## config.mk

```make
export PLATFORM = asap7
export DESIGN_NAME = hazard_scoreboard_unit
export DESIGN_NICKNAME = d
export VERILOG_FILES = /design/src/rtl/hazard_scoreboard_unit_pkg.sv /design/src/rtl/hazard_scoreboard_unit_fwd_select.sv /design/src/rtl/hazard_scoreboard_unit.sv
export SDC_FILE = /design/constraint.sdc
export NUM_CORES = 1
export LEC_CHECK = 0
export BUFFER_PORTS_ARGS = -buffer_cell BUFx2_ASAP7_75t_R
export CAP_MARGIN = 40
export CORE_UTILIZATION = 49
export CORNER = TC
export CTS_BUF_LIST = BUFx8_ASAP7_75t_R
export DETAILED_ROUTE_END_ITERATION = 12
export PLACE_DENSITY_LB_ADDON = 0.05
export SLEW_MARGIN = 10
export SYNTH_ARGS = -nofsm -noshare
export SYNTH_HDL_FRONTEND = slang
export SYNTH_SLANG_ARGS = --single-unit
```

## constraint.sdc

```tcl
# times in ps, capacitances in fF
create_clock -name clk -period 320 [get_ports clk]
set_clock_uncertainty 5 [all_clocks]
set_input_delay 80 -clock clk [delete_from_list [all_inputs] [get_ports clk]]
set_output_delay 80 -clock clk [all_outputs]
set_load 2 [all_outputs]
```

## src/rtl/hazard_scoreboard_unit_pkg.sv

```systemverilog
// Shared pipeline definitions for the hazard/forwarding controller:
// operand-mux select encodings and the stall FSM state type.
package hazard_scoreboard_unit_pkg;

   localparam logic [1:0] FWD_RF  = 2'b00;
   localparam logic [1:0] FWD_MEM = 2'b01;
   localparam logic [1:0] FWD_WB  = 2'b10;
   localparam logic [1:0] FWD_IN  = 2'b11;

   typedef enum logic {
      ST_IDLE = 1'b0,
      ST_WAIT = 1'b1
   } hsu_state_e;

endpackage

```

## src/rtl/hazard_scoreboard_unit_fwd_select.sv

```systemverilog
// Per-operand match and priority logic: picks the forwarding source for one
// EX read and flags a load-use hazard when the value is not yet available.
module fwd_select
   import hazard_scoreboard_unit_pkg::*;
#(
   parameter int REG_AW = 2,
   parameter int SP_IDX = 3
) (
   input  logic              rd_active,
   input  logic [REG_AW-1:0] addr,
   input  logic              mem_valid,
   input  logic              mem_we,
   input  logic [REG_AW-1:0] mem_dest,
   input  logic              mem_late,
   input  logic              mem_sp_we,
   input  logic              wb_valid,
   input  logic              wb_we,
   input  logic [REG_AW-1:0] wb_dest,
   input  logic              wb_src_in,
   input  logic              wb_sp_we,
   output logic [1:0]        fwd,
   output logic              load_use
);

   localparam logic [REG_AW-1:0] SP_ADDR = REG_AW'(SP_IDX);

   logic mem_rf_hit;
   logic mem_sp_hit;
   logic wb_rf_hit;
   logic wb_sp_hit;

   assign mem_rf_hit = mem_valid & mem_we    & (mem_dest == addr);
   assign mem_sp_hit = mem_valid & mem_sp_we & (addr == SP_ADDR);
   assign wb_rf_hit  = wb_valid  & wb_we     & (wb_dest == addr);
   assign wb_sp_hit  = wb_valid  & wb_sp_we  & (addr == SP_ADDR);

   // SP updates always come from the ALU, so only a regfile write can be late.
   always_comb begin
      fwd      = FWD_RF;
      load_use = 1'b0;
      if (rd_active) begin
         if (mem_rf_hit && mem_late) begin
            fwd      = FWD_MEM;
            load_use = 1'b1;
         end else if (mem_rf_hit || mem_sp_hit) begin
            fwd = FWD_MEM;
         end else if (wb_rf_hit) begin
            fwd = wb_src_in ? FWD_IN : FWD_WB;
         end else if (wb_sp_hit) begin
            fwd = FWD_WB;
         end
      end
   end

endmodule

```

## src/rtl/hazard_scoreboard_unit.sv

```systemverilog
// Hazard/forwarding controller beside the ID/EX register: EX operand mux
// selects, load-use freeze with multi-cycle wait, and a stall counter.
//
// state   | meaning
// --------+-----------------------------------------------------------
// ST_IDLE | no stall pending; hazards detected combinationally
// ST_WAIT | load result still in flight; stall held until cnt reaches 1
module hazard_scoreboard_unit
   import hazard_scoreboard_unit_pkg::*;
#(
   parameter int REG_AW   = 2,
   parameter int SP_IDX   = 3,
   parameter int LOAD_LAT = 1,
   parameter int CNT_W    = 16
) (
   input  logic              clk,
   input  logic              rst_n,
   input  logic              ex_valid,
   input  logic              ex_use_a,
   input  logic              ex_use_b,
   input  logic              ex_use_sp,
   input  logic [REG_AW-1:0] ra_ex,
   input  logic [REG_AW-1:0] rb_ex,
   input  logic              mem_valid,
   input  logic              mem_we,
   input  logic [REG_AW-1:0] mem_dest,
   input  logic              mem_late,
   input  logic              mem_sp_we,
   input  logic              wb_valid,
   input  logic              wb_we,
   input  logic [REG_AW-1:0] wb_dest,
   input  logic              wb_src_in,
   input  logic              wb_sp_we,
   input  logic              flush,
   input  logic              perf_clr,
   output logic              stall,
   output logic              bubble,
   output logic [1:0]        forward_a,
   output logic [1:0]        forward_b,
   output logic [1:0]        forward_sp,
   output logic [CNT_W-1:0]  stall_cnt
);

   localparam logic [REG_AW-1:0] SP_ADDR   = REG_AW'(SP_IDX);
   localparam logic [2:0]        WAIT_INIT = 3'(LOAD_LAT - 1);
   localparam logic [CNT_W-1:0]  CNT_MAX   = {CNT_W{1'b1}};

   hsu_state_e state;
   logic [2:0] cnt;

   logic       rd_a;
   logic       rd_b;
   logic       rd_sp;
   logic [1:0] fwd_a;
   logic [1:0] fwd_b;
   logic [1:0] fwd_sp;
   logic       lu_a;
   logic       lu_b;
   logic       lu_sp;
   logic       hazard;
   logic       stall_c;

   assign rd_a  = ex_valid & ex_use_a;
   assign rd_b  = ex_valid & ex_use_b;
   assign rd_sp = ex_valid & ex_use_sp;

   fwd_select #(.REG_AW(REG_AW), .SP_IDX(SP_IDX)) u_fwd_a (
      .rd_active (rd_a),
      .addr      (ra_ex),
      .mem_valid (mem_valid),
      .mem_we    (mem_we),
      .mem_dest  (mem_dest),
      .mem_late  (mem_late),
      .mem_sp_we (mem_sp_we),
      .wb_valid  (wb_valid),
      .wb_we     (wb_we),
      .wb_dest   (wb_dest),
      .wb_src_in (wb_src_in),
      .wb_sp_we  (wb_sp_we),
      .fwd       (fwd_a),
      .load_use  (lu_a)
   );

   fwd_select #(.REG_AW(REG_AW), .SP_IDX(SP_IDX)) u_fwd_b (
      .rd_active (rd_b),
      .addr      (rb_ex),
      .mem_valid (mem_valid),
      .mem_we    (mem_we),
      .mem_dest  (mem_dest),
      .mem_late  (mem_late),
      .mem_sp_we (mem_sp_we),
      .wb_valid  (wb_valid),
      .wb_we     (wb_we),
      .wb_dest   (wb_dest),
      .wb_src_in (wb_src_in),
      .wb_sp_we  (wb_sp_we),
      .fwd       (fwd_b),
      .load_use  (lu_b)
   );

   fwd_select #(.REG_AW(REG_AW), .SP_IDX(SP_IDX)) u_fwd_sp (
      .rd_active (rd_sp),
      .addr      (SP_ADDR),
      .mem_valid (mem_valid),
      .mem_we    (mem_we),
      .mem_dest  (mem_dest),
      .mem_late  (mem_late),
      .mem_sp_we (mem_sp_we),
      .wb_valid  (wb_valid),
      .wb_we     (wb_we),
      .wb_dest   (wb_dest),
      .wb_src_in (wb_src_in),
      .wb_sp_we  (wb_sp_we),
      .fwd       (fwd_sp),
      .load_use  (lu_sp)
   );

   assign hazard = lu_a | lu_b | lu_sp;

   // Reset and flush both force the pipeline to run free in the same cycle.
   assign stall_c = rst_n & ~flush &
                    (((state == ST_IDLE) & hazard) | (state == ST_WAIT));

   assign stall      = stall_c;
   assign bubble     = stall_c;
   assign forward_a  = rst_n ? fwd_a  : FWD_RF;
   assign forward_b  = rst_n ? fwd_b  : FWD_RF;
   assign forward_sp = rst_n ? fwd_sp : FWD_RF;

   always_ff @(posedge clk) begin
      if (!rst_n) begin
         state     <= ST_IDLE;
         cnt       <= 3'd0;
         stall_cnt <= '0;
      end else begin
         if (perf_clr) begin
            stall_cnt <= '0;
         end else if (stall_c && (stall_cnt != CNT_MAX)) begin
            stall_cnt <= stall_cnt + CNT_W'(1);
         end

         if (flush) begin
            state <= ST_IDLE;
            cnt   <= 3'd0;
         end else begin
            case (state)
               ST_IDLE: begin
                  if (hazard && (LOAD_LAT > 1)) begin
                     state <= ST_WAIT;
                     cnt   <= WAIT_INIT;
                  end
               end
               ST_WAIT: begin
                  cnt <= cnt - 3'd1;
                  if (cnt == 3'd1) begin
                     state <= ST_IDLE;
                  end
               end
               default: begin
                  state <= ST_IDLE;
                  cnt   <= 3'd0;
               end
            endcase
         end
      end
   end

endmodule

```

Yosys cells after proc, flatten, opt, wreduce, memory -nomap -nowiden

Index checks and enable logic that the tools add are counted.

Flip-flop bits (word level): 20
Output and inout port bits: 24
Word-level logic and storage cells: 77

$add $sub $neg: 2
Eq/ne operators: 10
Mux-type cells: 26
Bitwise logic cells: 26
Reduce and logical (&&, ||, !) cells: 10

Operators with widths:

| kind                                              | number |
|---|---|
| two-way mux 2 bit                                 | 18 |
| AND 1 bit                                         | 20 |
| adder 16 x 1 -> 16 bit (second input constant)    | 1 |
| != test 16 bit (second input constant)            | 1 |
| == test 2 bit                                     | 4 |
| == test 2 bit (second input constant)             | 4 |
| two-way mux 1 bit                                 | 8 |
| logical AND 1 bit                                 | 4 |
| OR reduction 2 bit                                | 2 |
| == test 3 x 1 -> 1 bit (second input constant)    | 1 |
| logical OR 1 bit                                  | 3 |
| inverter 1 bit                                    | 3 |
| bitwise OR 1 bit                                  | 3 |
| OR reduction 3 bit                                | 1 |
| subtractor 3 x 1 -> 3 bit (second input constant) | 1 |

Logic depth before layout (Yosys ltp)

Gate-level depths: netlist (run 1).

Depth after elaboration: 11
Depth in mapped cells: 7
Depth with buffers taken out: 6

By module

From an unflattened synthesis (run 1), not the netlist that was laid out.

Cell total of the unflattened synthesis: 188
Area total of the unflattened synthesis: 22.978 um^2

Modules (own cells, without submodules):

| module                 | instances | cells each | area an instance (um^2) | sequential area each (um^2) |
|---|---|---|---|---|
| hazard_scoreboard_unit | 1         | 140        | 16.854                  | 5.832 |
| fwd_select             | 3         | 16         | 2.041                   | 0.000 |

Worst setup path after synthesis (run 1)

Ideal clock, no wire load.

Path kind: input -> output
Start: input port mem_valid
End: output port stall
Arrival: 253.3 ps
Required time: 235.0 ps
Path slack: -18.3 ps
Stages on the path: 6
Buffers on the path: 2
Cell sequence: BUFx3 -> AND5x1 -> NAND3x1 -> AO31x2 -> INVx2 -> BUFx2

Cells in the longest elaborated chain, start to end: 10
Elaborated cells on any way between the ends: 18

Ends and longest elaborated chain:

| element              | RTL line                                | text |
|---|---|---|
| start: declaration   | hazard_scoreboard_unit.sv:24            | `input logic mem_valid,` |
| AND 1 bit (*)        | hazard_scoreboard_unit_fwd_select.sv:32 | `assign mem_rf_hit = mem_valid & mem_we & (mem_dest == addr);` |
| AND 1 bit            | hazard_scoreboard_unit_fwd_select.sv:32 |  |
| logical AND 1 bit    | hazard_scoreboard_unit_fwd_select.sv:42 | `if (mem_rf_hit && mem_late) begin` |
| two-way mux 1 bit    | hazard_scoreboard_unit_fwd_select.sv:42 |  |
| two-way mux 1 bit    | hazard_scoreboard_unit_fwd_select.sv:41 | `if (rd_active) begin` |
| bitwise OR 1 bit     | hazard_scoreboard_unit.sv:118           | `assign hazard = lu_a \| lu_b \| lu_sp;` |
| bitwise OR 1 bit (*) | hazard_scoreboard_unit.sv:118           |  |
| AND 1 bit (*)        | hazard_scoreboard_unit.sv:122           | `(((state == ST_IDLE) & hazard) \| (state == ST_WAIT));` |
| bitwise OR 1 bit (*) | hazard_scoreboard_unit.sv:122           |  |
| AND 1 bit (*)        | hazard_scoreboard_unit.sv:121           | `assign stall_c = rst_n & ~flush &` |
| end: declaration     | hazard_scoreboard_unit.sv:36            | `output logic stall,` |

Mark *: on every way between the ends. The rest lies on a longest branch, timed or not.

Worst setup path in the final report (run 1)

Start: input port wb_dest[0]
End: output port forward_b[1]

Cells in the longest elaborated chain, start to end: 7

Ends and longest elaborated chain:

| element            | RTL line                                | text |
|---|---|---|
| start: declaration | hazard_scoreboard_unit.sv:31            | `input logic [REG_AW-1:0] wb_dest,` |
| == test 2 bit      | hazard_scoreboard_unit_fwd_select.sv:34 | `assign wb_rf_hit = wb_valid & wb_we & (wb_dest == addr);` |
| AND 1 bit          | hazard_scoreboard_unit_fwd_select.sv:34 |  |
| two-way mux 2 bit  | hazard_scoreboard_unit_fwd_select.sv:47 | `end else if (wb_rf_hit) begin` |
| two-way mux 2 bit  | hazard_scoreboard_unit_fwd_select.sv:45 | `end else if (mem_rf_hit \|\| mem_sp_hit) begin` |
| two-way mux 2 bit  | hazard_scoreboard_unit_fwd_select.sv:42 |  |
| two-way mux 2 bit  | hazard_scoreboard_unit_fwd_select.sv:41 |  |
| two-way mux 2 bit  | hazard_scoreboard_unit.sv:127           | `assign forward_b = rst_n ? fwd_b : FWD_RF;` |
| end: declaration   | hazard_scoreboard_unit.sv:39            | `output logic [1:0] forward_b,` |

Every way passes these cells.

==> results list, run 1 <==
- The run finished, with violations left.
- Die area: 75.9 sq um
- Clock Path Buffers: 2
* M2 layer usage reported by global route: 16.0%
- CORE AREA: 43.0 sq um
- Total number of vias: 1915
- Of the available clock period, the critical path in the final layout requires 101%.
* Commonest cells after routing, fill and taps aside: 35 x BUFx2_ASAP7_75t_R, 23 x BUFx3_ASAP7_75t_R, 21 x INVx1_ASAP7_75t_R
* Leading post-synthesis cells by cell area: DFFHQNx1_ASAP7_75t_R 26%, AO31x2_ASAP7_75t_R 7.4%, XNOR2x2_ASAP7_75t_R 6.5%, AND3x1_ASAP7_75t_R 5.9%, AND5x1_ASAP7_75t_R 5.8%
- The worst setup path is launched from an input pin.
- Global-route wire length before repair: 833 microns
- Global routing finished with a remaining overflow of 0.
* Worst path cell trace: BUFx4f, XNOR2x2, AND4x1, OR2x2, AND5x1, BUFx3
- Total global routing track utilization: 8.41%
- Actual slew at the worst max-slew pin: 65.5 ps
* Violated checks: negative setup slack
* Count of endpoints failing setup in the final report: 3
- CTS tree: built
* Crit path setup slack, layout: -4.75 ps
- Post-layout minimum cycle time: 325 ps
- Compared with the post-synthesis result, the final layout area differs by 39.1%.
- Area of the mapped netlist: 22.1 sq um
- Power Dens Cells: 5740 mW/mm^2
- Each instance of the synthesized netlist takes up on average 0.128 sq um.
- Data required time of the critical path: 235 ps
- The number of hold violations in the final report is 0.
- From bottom edge to top edge, the die measures 8.71 microns.
* Total nets after synthesis: 197
* M3 demand-to-capacity share in global routing: 18.4%
- Total Wirelength: 511 microns
- The first detailed-routing pass took 4 iterations.
* Number of ports placed on the die boundary: 48
- Vias in the first global route: 1861
- Buffers inserted during clock tree synthesis total 3.
- The tree built by TritonCTS fans out to 20 sinks.
- The biggest area contributor in the post-synthesis netlist is DFFHQNx1_ASAP7_75t_R.
- Leaving out fill and tap cells, the most frequent cell in the layout is BUFx2_ASAP7_75t_R.
- Starting density of the core: 51.3%
- #FFs+latches synth: 20
- Global routing usage on M4: 3.00%
- GRT busiest layer: M3
* Slew headroom: 79.5%
* Site Rows: 24
- Kind of critical path: in2out
- Entering global routing, the biggest net connects 12 pins.
- Along the worst path, the maximum fanout reaches 3.
- Cells fill 71.4% of the core in the end.
- Counting the fill cells in the layout gives 204.
* Stage delay of the slowest cell on the critical path: 40 ps
- The worst hold path belongs to the class reg2reg.
- The number of antenna diodes in the final layout is 0.
* Portion of synthesized cell area occupied by the leading cell type: 26.4%
- After detailed routing, the number of remaining DRC violations is 0.
* Clock root cell: BUFx8_ASAP7_75t_R
- The number of pins with negative max-slew slack in the final report is 0.
- Proportion of synthesized chip area in sequential cells: 26.4%
- Setup repair after global routing could not meet its margin everywhere.
- Worst-case vdd ir drop: 1940 uV
- In this run the number of H-tree levels came out at 1.
* Number of warnings issued by yosys: 1
- Syn Inst Count: 173
* Fraction of final layout cells with drive strength greater than 1: 48.5%
- Detailed placement HPWL: 413 microns
- The tightest hold path in the finished design has a slack of 51.6 ps.
* Antenna viol nets, final: 0
* PnR Total Power: 176 uW
- Critical Path AT: 240 ps
* Lkg Pwr: 0.0294 uW
- During placement, the flow inserted port buffers numbering 47.
- The worst setup path is captured at a primary output.
* Vias per std cell: 6.72
- Clock latency on the worst-skew pair, taken at its later pin, is 45 ps.
- After detailed routing, the average wire length per cell comes to 1.79 microns.
- In this run the horizontal extent of the chip is 8.71 microns.
* Clock transition at the register clock pins on the worst setup and hold paths after CTS: 16 ps
* Worst-path cell with the longest stage delay: AND5x1_ASAP7_75t_R
- Counting distinct cell types in the post-synthesis netlist gives 31.
* MaxCap Viol Count: 0
* Number of DRC markers in iteration 0: 10
- After the last flow step, the layout net total stands at 262.
- Maximum clock rate: 3080 MHz
* Last weighted congestion value of the routability-driven placer: 0.526
[metrics by stage]
stage | setup WS, ps | TNS (ps) | instance area, sq um | instances
after global placement | -17.6 | -64.6 | 28.5 | 280
after global routing | -8.31 | -21.6 | 30.7 | 285
final | -4.75 | -11.6 | 30.7 | 285
after floorplan | 3.10 | 0 | 22.7 | 173
after detailed placement | -19.6 | -82.3 | 28.5 | 280
after CTS | -4.17 | -7.90 | 30.5 | 285
[where the power goes]
part	internal [uW]	switching [uW]	total (uW)
logic	20.4	15.5	35.9
clock network	42.3	24.0	66.3
registers	74.2	0.00489	74.2
total	137	39.5	176
[flip-flops by register name, summed over array words and instances, names as in the netlist]
register and flops:
stall_cnt 16, cnt 3, state 1
[layer usage]
metal	wire length (microns)	vias to the layer above
M4	47	25
M6	0	0
M3	265	122
M5	22	0
M7	0	-
M2	176	993
M1	-	775
[final cells by class]
type                            count  area, sq um  share of cell area [%]
Sequential cell                    20         5.83                    19.0
Clock buffer                        4        0.700                    2.28
Tap cell                           48         1.40                    4.56
Multi-Input combinational cell    125         15.4                    50.2
Inverter                           22         1.01                    3.27
Timing Repair Buffer               66         6.37                    20.7
[critical path: cells and delay by family]
family,cells,cell delay [ps]
AND/OR/NAND/NOR,3,95
buffers and inverters,2,36
XOR/XNOR,1,28
[cells in the mapped netlist (all sizes together)]
cell / n
INV: 22
DFFHQN: 20
AND3: 15
OR3: 13
AND5: 11
AND4: 9
XNOR2: 9
OR4: 8
AO21: 7
AO31: 7
OR2: 7
AOI21: 6
BUF: 6
AND2: 5
NAND2: 5
NOR3: 4
OA31: 3
AO22: 2
AO33: 2
NAND3: 2
NOR2: 2
OA211: 2
OA21: 2
AO221: 1
AOI211: 1
OAI21: 1
XOR2: 1
[what timing repair did]
| item | CTS | global route |
|---|---|---|
| setup buffers | 1 | 0 |
| cloned | 0 | 0 |
| hold buffers | 0 | 0 |
| gates resized for setup | 29 | 5 |
| setup endpoints to repair | 7 | 8 |
| pin swaps | 18 | 7 |
[logic make-up (layout without fill, tap and decap cells)]
| logic type | after synthesis | count (layout) | synth area share, % |
|---|---|---|---|
| and+or+nand+nor | 81 | 81 | 36.7 |
| AOI/OAI and AO/OA | 34 | 34 | 22.8 |
| buffers and inverters | 28 | 92 | 6.86 |
| DFF | 20 | 20 | 26.4 |
| xor gates and xnor gates | 10 | 10 | 7.26 |
[worst paths after layout]
check	startpoint	slack (ps)	depth (start not counted)	end
setup / recovery	wb_dest[0]	-5	6	forward_b[1]
hold / removal	stall_cnt[15]	52	1	stall_cnt[15]
setup reg to reg	stall_cnt[9]	25	5	stall_cnt[1]
hold reg to reg	stall_cnt[15]	52	1	stall_cnt[15]
(Power assumes the default switching activity.)
==> inputs of run 2 (changes only) <==
--- a/config.mk
+++ b/config.mk
@@ -7,11 +7,12 @@
 export LEC_CHECK = 0
 export BUFFER_PORTS_ARGS = -buffer_cell BUFx2_ASAP7_75t_R
 export CAP_MARGIN = 40
-export CORE_UTILIZATION = 49
+export CORE_UTILIZATION = 24
 export CORNER = TC
 export CTS_BUF_LIST = BUFx8_ASAP7_75t_R
 export DETAILED_ROUTE_END_ITERATION = 12
 export PLACE_DENSITY_LB_ADDON = 0.05
+export SKIP_LAST_GASP = 1
 export SLEW_MARGIN = 10
 export SYNTH_ARGS = -nofsm -noshare
 export SYNTH_HDL_FRONTEND = slang
==> results list, run 2 (synthesis gave the netlist of run 1 again) <==
- The fmax was 3050 MHz (was 3080 MHz).
- Most frequent standard cell in the layout excluding fill and tap cells: BUFx2_ASAP7_75t_R (unchanged)
- Worst Hold Margin: 51.4 ps (was 51.6 ps)
- Period utilization: 102% (was 101%)
- Hold Crit Class: reg2reg (unchanged)
- The final setup violation count is 2 (was 3).
- Antenna viol nets, final: 0 (unchanged)
* Number of optimization iterations in the first detailed-route pass: 3 (was 4)
- Data required time of the critical path: 235 ps (about the same)
- The die height came to 11.6 microns (was 8.71 microns).
- The final weighted congestion in routability-driven placement was 0.537 (was 0.526).
- Fillcell total: 454 (was 204)
- Number of ports placed on the die boundary: 48 (unchanged)
* Area added between synthesis and finish: 44.9% (was 39.1%)
- The remaining routing DRC violations came to 0 (unchanged).
* Clock Path Buffers: 2 (unchanged)
* Total number of vias: 1937 (was 1915)
- The clock tree from TritonCTS is built (unchanged).
- The endpoint of the lowest-slack register-to-register path was stall_cnt[12] (was stall_cnt[1]).
- Status: complete, but fails checks (unchanged)
- Worst-case vdd ir drop: 1840 uV (was 1940 uV)
- The count of buffers inserted at the top-level ports is 47 (unchanged).
* MaxCap Viol Count: 0 (unchanged)
* Worst Reg-to-Reg Cells: 6 (was 5)
* Detailed placement HPWL: 485 microns (was 413 microns)
- The share of cells above drive strength 1 came to 50.2% (was 48.5%).
* Total Wirelength: 589 microns (was 511 microns)
* Kind of critical path: in2out (unchanged)
* Worst hold stages: 1 (unchanged)
- The number of pins with negative max-slew slack in the final report came to 0 (unchanged).
- The global-route wire length before repair was 925 microns (was 833 microns).
- The mean routed wirelength per cell is 1.89 microns (was 1.79 microns).
- Crit path setup slack, layout: -7.63 ps (was -4.75 ps)
- Grt ovf: 0 (unchanged)
- Commonest cells after routing, fill and taps aside: 35 x BUFx2_ASAP7_75t_R, 26 x BUFx3_ASAP7_75t_R, 21 x INVx1_ASAP7_75t_R (was 35 x BUFx2_ASAP7_75t_R, 23 x BUFx3_ASAP7_75t_R, 21 x INVx1_ASAP7_75t_R)
- Num CTS Buffers: 3 (unchanged)
- The chip width is 11.6 microns (was 8.71 microns).
- Worst path cell trace: BUFx12f, XNOR2x2, AO33x2, NAND2x1, AND5x1, BUFx3 (was BUFx4f, XNOR2x2, AND4x1, OR2x2, AND5x1, BUFx3)
* Cts hold-fix bufs: 0 (unchanged)
* Unrepaired setup endpoints after global routing: yes (unchanged)
- The worst slack after detailed placement is -21.1 ps (was -19.6 ps).
- Post-layout minimum cycle time: 328 ps (was 325 ps)
* Critical path startpoint category: input pin (unchanged)
- Number of DRC markers in iteration 0: 71 (was 10)
* Final core utilization: 35.4% (was 71.4%)
* Starting density of the core: 24.5% (was 51.3%)
- Start point of the worst hold path: stall_cnt[15] (unchanged)
- CORE AREA: 90.3 sq um (was 43.0 sq um)
* CTS Sinks: 20 (unchanged)
- The critical path's largest stage delay was 42 ps (was 40 ps).
* Actual slew at the worst max-slew pin: 89.1 ps (was 65.5 ps)
* Pin count of the biggest net entering global routing: 13 (was 12)
* Vias per std cell: 6.23 (was 6.72)
- Top register by number of flip-flops: stall_cnt (unchanged)
- The area of the die came to 134 sq um (was 75.9 sq um).
- The endpoint kind of the worst setup timing path is a primary output (unchanged).
- Endpoint of the worst hold-timing path: stall_cnt[15] (unchanged)
* Antenna diode instance count: 0 (unchanged)
- Clock root cell: BUFx8_ASAP7_75t_R (unchanged)
- Total global routing track utilization: 5.29% (was 8.41%)
- The post-CTS setup buffer count came to 0 (was 1).
- The clock slew seen by the registers of the worst setup and hold paths was 17 ps (was 16 ps).
- The number of H-tree levels is 1 (unchanged).
- The number of hold violations in the final report is 0 (unchanged).
- The maximum fanout encountered on the critical timing path was 4 (was 3).
- Lkg Pwr: 0.0306 uW (was 0.0294 uW)
- Startpoint of the worst register-to-register path: stall_cnt[2] (was stall_cnt[9])
- The flip-flop count of the largest register after layout came to 16 (unchanged).
- Slew headroom: 72.2% (was 79.5%)
- Number of nets in the finished design: 266 (was 262)
- The insertion delay of the later-clocked pin in the worst-skew pair came to 46 ps (was 45 ps).
* Registers with the highest flip-flop counts: stall_cnt (16), cnt (3), state (1) (unchanged)
- The worst setup slack for register-to-register paths came to 16 ps (was 25 ps).
* Violated checks: negative setup slack (unchanged)
- The total power divided by cell area came to 5330 mW/mm^2 (was 5740 mW/mm^2).
* Site Rows: 35 (was 24)
* Critical Path AT: 243 ps (was 240 ps)
- Worst-path cell with the longest stage delay: AO33x2_ASAP7_75t_R (was AND5x1_ASAP7_75t_R)
* Vias in the first global route: 1918 (was 1861)
==> run 2: worst max-delay path by stage <==
stage                        end  cells past startpoint  slack, ps      start
global route        forward_a[1]                      6        -10   ra_ex[1]
CTS                 forward_a[1]                      6         -6   ra_ex[0]
global placement    forward_b[1]                      6        -20   rb_ex[1]
detailed placement  forward_a[1]                      6        -21   ra_ex[1]
floorplan                  stall                      6          3  mem_valid
finish              forward_a[1]                      6         -8   ra_ex[0]
==> run 2: worst max-delay path: cells and delay by family <==
| family | cells | cell delay, ps |
|---|---|---|
| AO/OA/AOI/OAI | 1 | 42 |
| AND/OR/NAND/NOR | 2 | 51 |
| buffers and inverters | 2 | 34 |
| XOR/XNOR | 1 | 34 |
==> run 2: routing by layer <==
| layer | routed length [microns] | global-route usage (%) | vias up |
|---|---|---|---|
| M7 | 0 | 0 | - |
| M6 | 0 | 0 | 0 |
| M5 | 17 | 1.22 | 0 |
| M4 | 41 | 2.01 | 26 |
| M3 | 295 | 11.4 | 91 |
| M2 | 235 | 11.0 | 1038 |
| M1 | - | - | 782 |
==> run 2: repair_timing <==
| action | in CTS | in global routing |
|---|---|---|
| endpoints found under the setup margin | 7 | 6 |
| gates resized for setup | 31 | 7 |
| pin swaps | 16 | 8 |
==> run 2: final cells by class <==
cell class,count,area [sq um],share of cell area (%)
Inverter,22,1.01,3.14
Tap cell,70,2.04,6.38
Clock inverter,1,0.0729,0.228
Timing Repair Buffer,70,6.81,21.3
Multi-Input combinational cell,125,15.7,49.1
Clock buffer,3,0.525,1.64
Sequential cell,20,5.83,18.2
==> run 2: where the power goes <==
part | switching (uW) | internal (uW) | leakage, uW
registers | 0.00581 | 74.1 | 0.00437
clock network | 26.5 | 33.3 | 0.000793
logic | 16.0 | 20.6 | 0.0254
total | 42.6 | 128 | 0.0306
==> run 2: stage by stage <==
| step | setup TNS (ps) | std cells | area (sq um) | power [uW] |
|---|---|---|---|---|
| finish | -12.1 | 311 | 32.0 | 171 |
| global route | -25.1 | 311 | 32.0 | 176 |
| CTS | -15.9 | 311 | 31.4 | 170 |
| detailed placement | -83.3 | 307 | 29.6 | 107 |
| global placement | -80.3 | 307 | 29.6 | 107 |
| floorplan | 0 | 173 | 22.7 | 93.1 |
==> inputs of run 3 (changes only) <==
--- a/config.mk
+++ b/config.mk
@@ -12,6 +12,7 @@
 export CTS_BUF_LIST = BUFx8_ASAP7_75t_R
 export DETAILED_ROUTE_END_ITERATION = 12
 export PLACE_DENSITY_LB_ADDON = 0.05
+export SKIP_CTS_REPAIR_TIMING = 1
 export SKIP_LAST_GASP = 1
 export SLEW_MARGIN = 10
 export SYNTH_ARGS = -nofsm -noshare
==> results list, run 3 (synthesis gave the netlist of run 1 again) <==
- Status: complete, but fails checks (unchanged).
- Violated checks: negative setup slack (unchanged)
- The total design power was 170 uW (was 171 uW).
- Starting density of the core: 24.5% (unchanged)
- Detailed placement HPWL: 485 microns (unchanged)
- Worst path cell trace: BUFx12f, XNOR2x2, AO33x2, NAND2x1, AND5x1, BUFx3 (unchanged).
- CORE AREA: 90.3 sq um (unchanged)
* Number of max-slew violations in the final report: 0 (unchanged)
* Actual slew at the worst max-slew pin: 89.2 ps (was 89.1 ps)
* Number of ports placed on the die boundary: 48 (unchanged)
* Total length of routed M3 wires: 290 microns (was 295 microns)
- The summed negative setup slack over all endpoints came to -14.2 ps (was -12.1 ps).
- Maximum clock rate: 3060 MHz (was 3050 MHz)
- Area added between synthesis and finish: 43.8% (was 44.9%)
* Period utilization: 102% (about the same)
- Critical Path AT: 242 ps (was 243 ps)
- Element type at the critical path end: primary output (unchanged)
- The total power divided by cell area is 5350 mW/mm^2 (was 5330 mW/mm^2).
- Kind of critical path: in2out (unchanged)
- Wire length on M4: 44 microns (was 41 microns)
- Lkg Pwr: 0.0303 uW (was 0.0306 uW)
- Worst Hold Margin: 51.4 ps (about the same)
- Antenna viol nets, final: 0 (unchanged)
- The initial detailed-routing violation count is 66 (was 71).
- Grt ovf: 0 (unchanged)
- Stage delay of the slowest cell on the critical path: 42 ps (about the same)
- Number of buffers and inverters on the critical path: 2 (unchanged)
- Commonest cells after routing, fill and taps aside: 35 x BUFx2_ASAP7_75t_R, 27 x BUFx3_ASAP7_75t_R, 21 x INVx1_ASAP7_75t_R (was 35 x BUFx2_ASAP7_75t_R, 26 x BUFx3_ASAP7_75t_R, 21 x INVx1_ASAP7_75t_R).
- Kind of cell with the highest combined delay on the critical path: simple AND/OR/NAND/NOR gates (unchanged)
- The overall track demand over capacity in global routing came to 5.26% (was 5.29%).
- Number of instances in the placed design: 307 (unchanged)
- Die Y-Extent: 11.6 microns (unchanged)
- Total number of vias: 1926 (was 1937)
- The clock slew seen by the registers of the worst setup and hold paths came to 17 ps (about the same).
* Site Rows: 35 (unchanged)
- Global routing usage on M4: 2.01% (unchanged)
- MaxCap Viol Count: 0 (unchanged)
* Vias in the first global route: 1914 (was 1918)
* Critical path startpoint category: input pin (unchanged)
- The number of H-tree levels was 1 (unchanged).
- The register name with the most flops was stall_cnt (unchanged).
- The busiest layer in global routing is M3 (unchanged).
- CTS Sinks: 20 (unchanged)
- Post-layout minimum cycle time: 327 ps (was 328 ps)
- Total Wirelength: 579 microns (was 589 microns)
* Antenna diode instance count: 0 (unchanged)
- Clock root cell: BUFx8_ASAP7_75t_R (unchanged)
- Top fanout value on the critical path: 4 (unchanged)
* Data required time of the critical path: 235 ps (about the same)
- Pin count of the biggest net entering global routing: 13 (unchanged)
* M2 layer usage reported by global route: 10.9% (was 11.0%)
* Last weighted congestion value of the routability-driven placer: 0.537 (unchanged)
- Number of nets in the finished design: 266 (unchanged)
- The number of detailed-route iterations in the first pass is 3 (unchanged).
- Floorplan die width: 11.6 microns (unchanged)
- CTS tree: built (unchanged)
* Hold Crit Class: reg2reg (unchanged)
- Fraction of final layout cells with drive strength greater than 1: 49.8% (was 50.2%)
- Worst-path cell with the longest stage delay: AO33x2_ASAP7_75t_R (unchanged)
* Hold violation count in the final report: 0 (unchanged)
- Number of flip-flops under the largest register name: 16 (unchanged)
- M3 demand-to-capacity share in global routing: 11.2% (was 11.4%)
* Count of endpoints failing setup in the final report: 3 (was 2)
- Unrepaired setup endpoints after global routing: yes (unchanged).
- Clock Path Buffers: 2 (unchanged)
- The number of standard cells in the final layout excluding fillers was 311 (unchanged).
- DRC Markers: 0 (unchanged)
* Most frequent standard cell in the layout excluding fill and tap cells: BUFx2_ASAP7_75t_R (unchanged)
- The number of CTS-inserted buffers was 3 (unchanged).
- Vias per std cell: 6.19 (was 6.23)
- The mean routed wirelength per cell was 1.86 microns (was 1.89 microns).
- The insertion delay of the later-clocked pin in the worst-skew pair is 45 ps (was 46 ps).
- The area of the die was 134 sq um (unchanged).
- Registers with the highest flip-flop counts: stall_cnt (16), cnt (3), state (1) (unchanged).
- The global-route wire length before repair is 919 microns (was 925 microns).
- Port buffer count: 47 (unchanged)
- Worst-case vdd ir drop: 1840 uV (about the same)
- The smallest setup slack after layout was -7.09 ps (was -7.63 ps).
* Slew headroom: 72.1% (was 72.2%)
- The post-route M2 wirelength is 227 microns (was 235 microns).
==> run 3: cell count changes in the layout (fill, tap and decap cells not counted) <==
cell and delta:
BUFx3_ASAP7_75t_R +1, AND5x1_ASAP7_75t_R +1, BUFx6f_ASAP7_75t_R -1, AND5x2_ASAP7_75t_R -1
==> run 3: area by class of cell <==
type	instances	area, sq um
Multi-Input combinational cell	125	15.5
Inverter	22	1.01
Tap cell	70	2.04
Clock inverter	1	0.0729
Fill cell	455	58.6
Timing Repair Buffer	70	6.75
Clock buffer	3	0.525
Sequential cell	20	5.83
==> run 3: final timing paths <==
path                               startpoint       endpoint  slack (ps)  depth (start not counted)
worst max-delay path                 ra_ex[0]   forward_a[1]          -7                          6
worst min register to register  stall_cnt[15]  stall_cnt[15]          51                          1
worst max register to register   stall_cnt[2]  stall_cnt[12]          17                          6
worst min-delay path            stall_cnt[15]  stall_cnt[15]          51                          1
==> run 3: worst register-to-register path, delay by kind of cell (launching register included) <==
family	cells	stage delay, ps
AO/OA/AOI/OAI	1	29
buffers and inverters	1	36
AND/OR/NAND/NOR	4	170
flip-flops	1	60
==> run 3: where the power goes <==
part           switching [uW]  leakage [uW]  internal [uW]
Sequential            0.00571       0.00437           74.1
Clock                    26.5      0.000793           33.3
Combinational            15.7        0.0252           20.5
==> run 3: layer usage <==
layer,up-vias,share of wire (%)
M2,1021,39
M3,97,50
M6,0,0
M7,-,0
M1,782,-
M5,0,2.9
M4,26,7.6
==> run 3: through the flow <==
step	setup slack [ps]	utilization (%)	area [sq um]
floorplan	3.10	-	22.7
global placement	-20.1	32.8	29.6
detailed placement	-21.1	32.8	29.6
CTS	-21.8	33.4	30.2
global route	-10.9	35.2	31.8
finish	-7.09	35.2	31.8
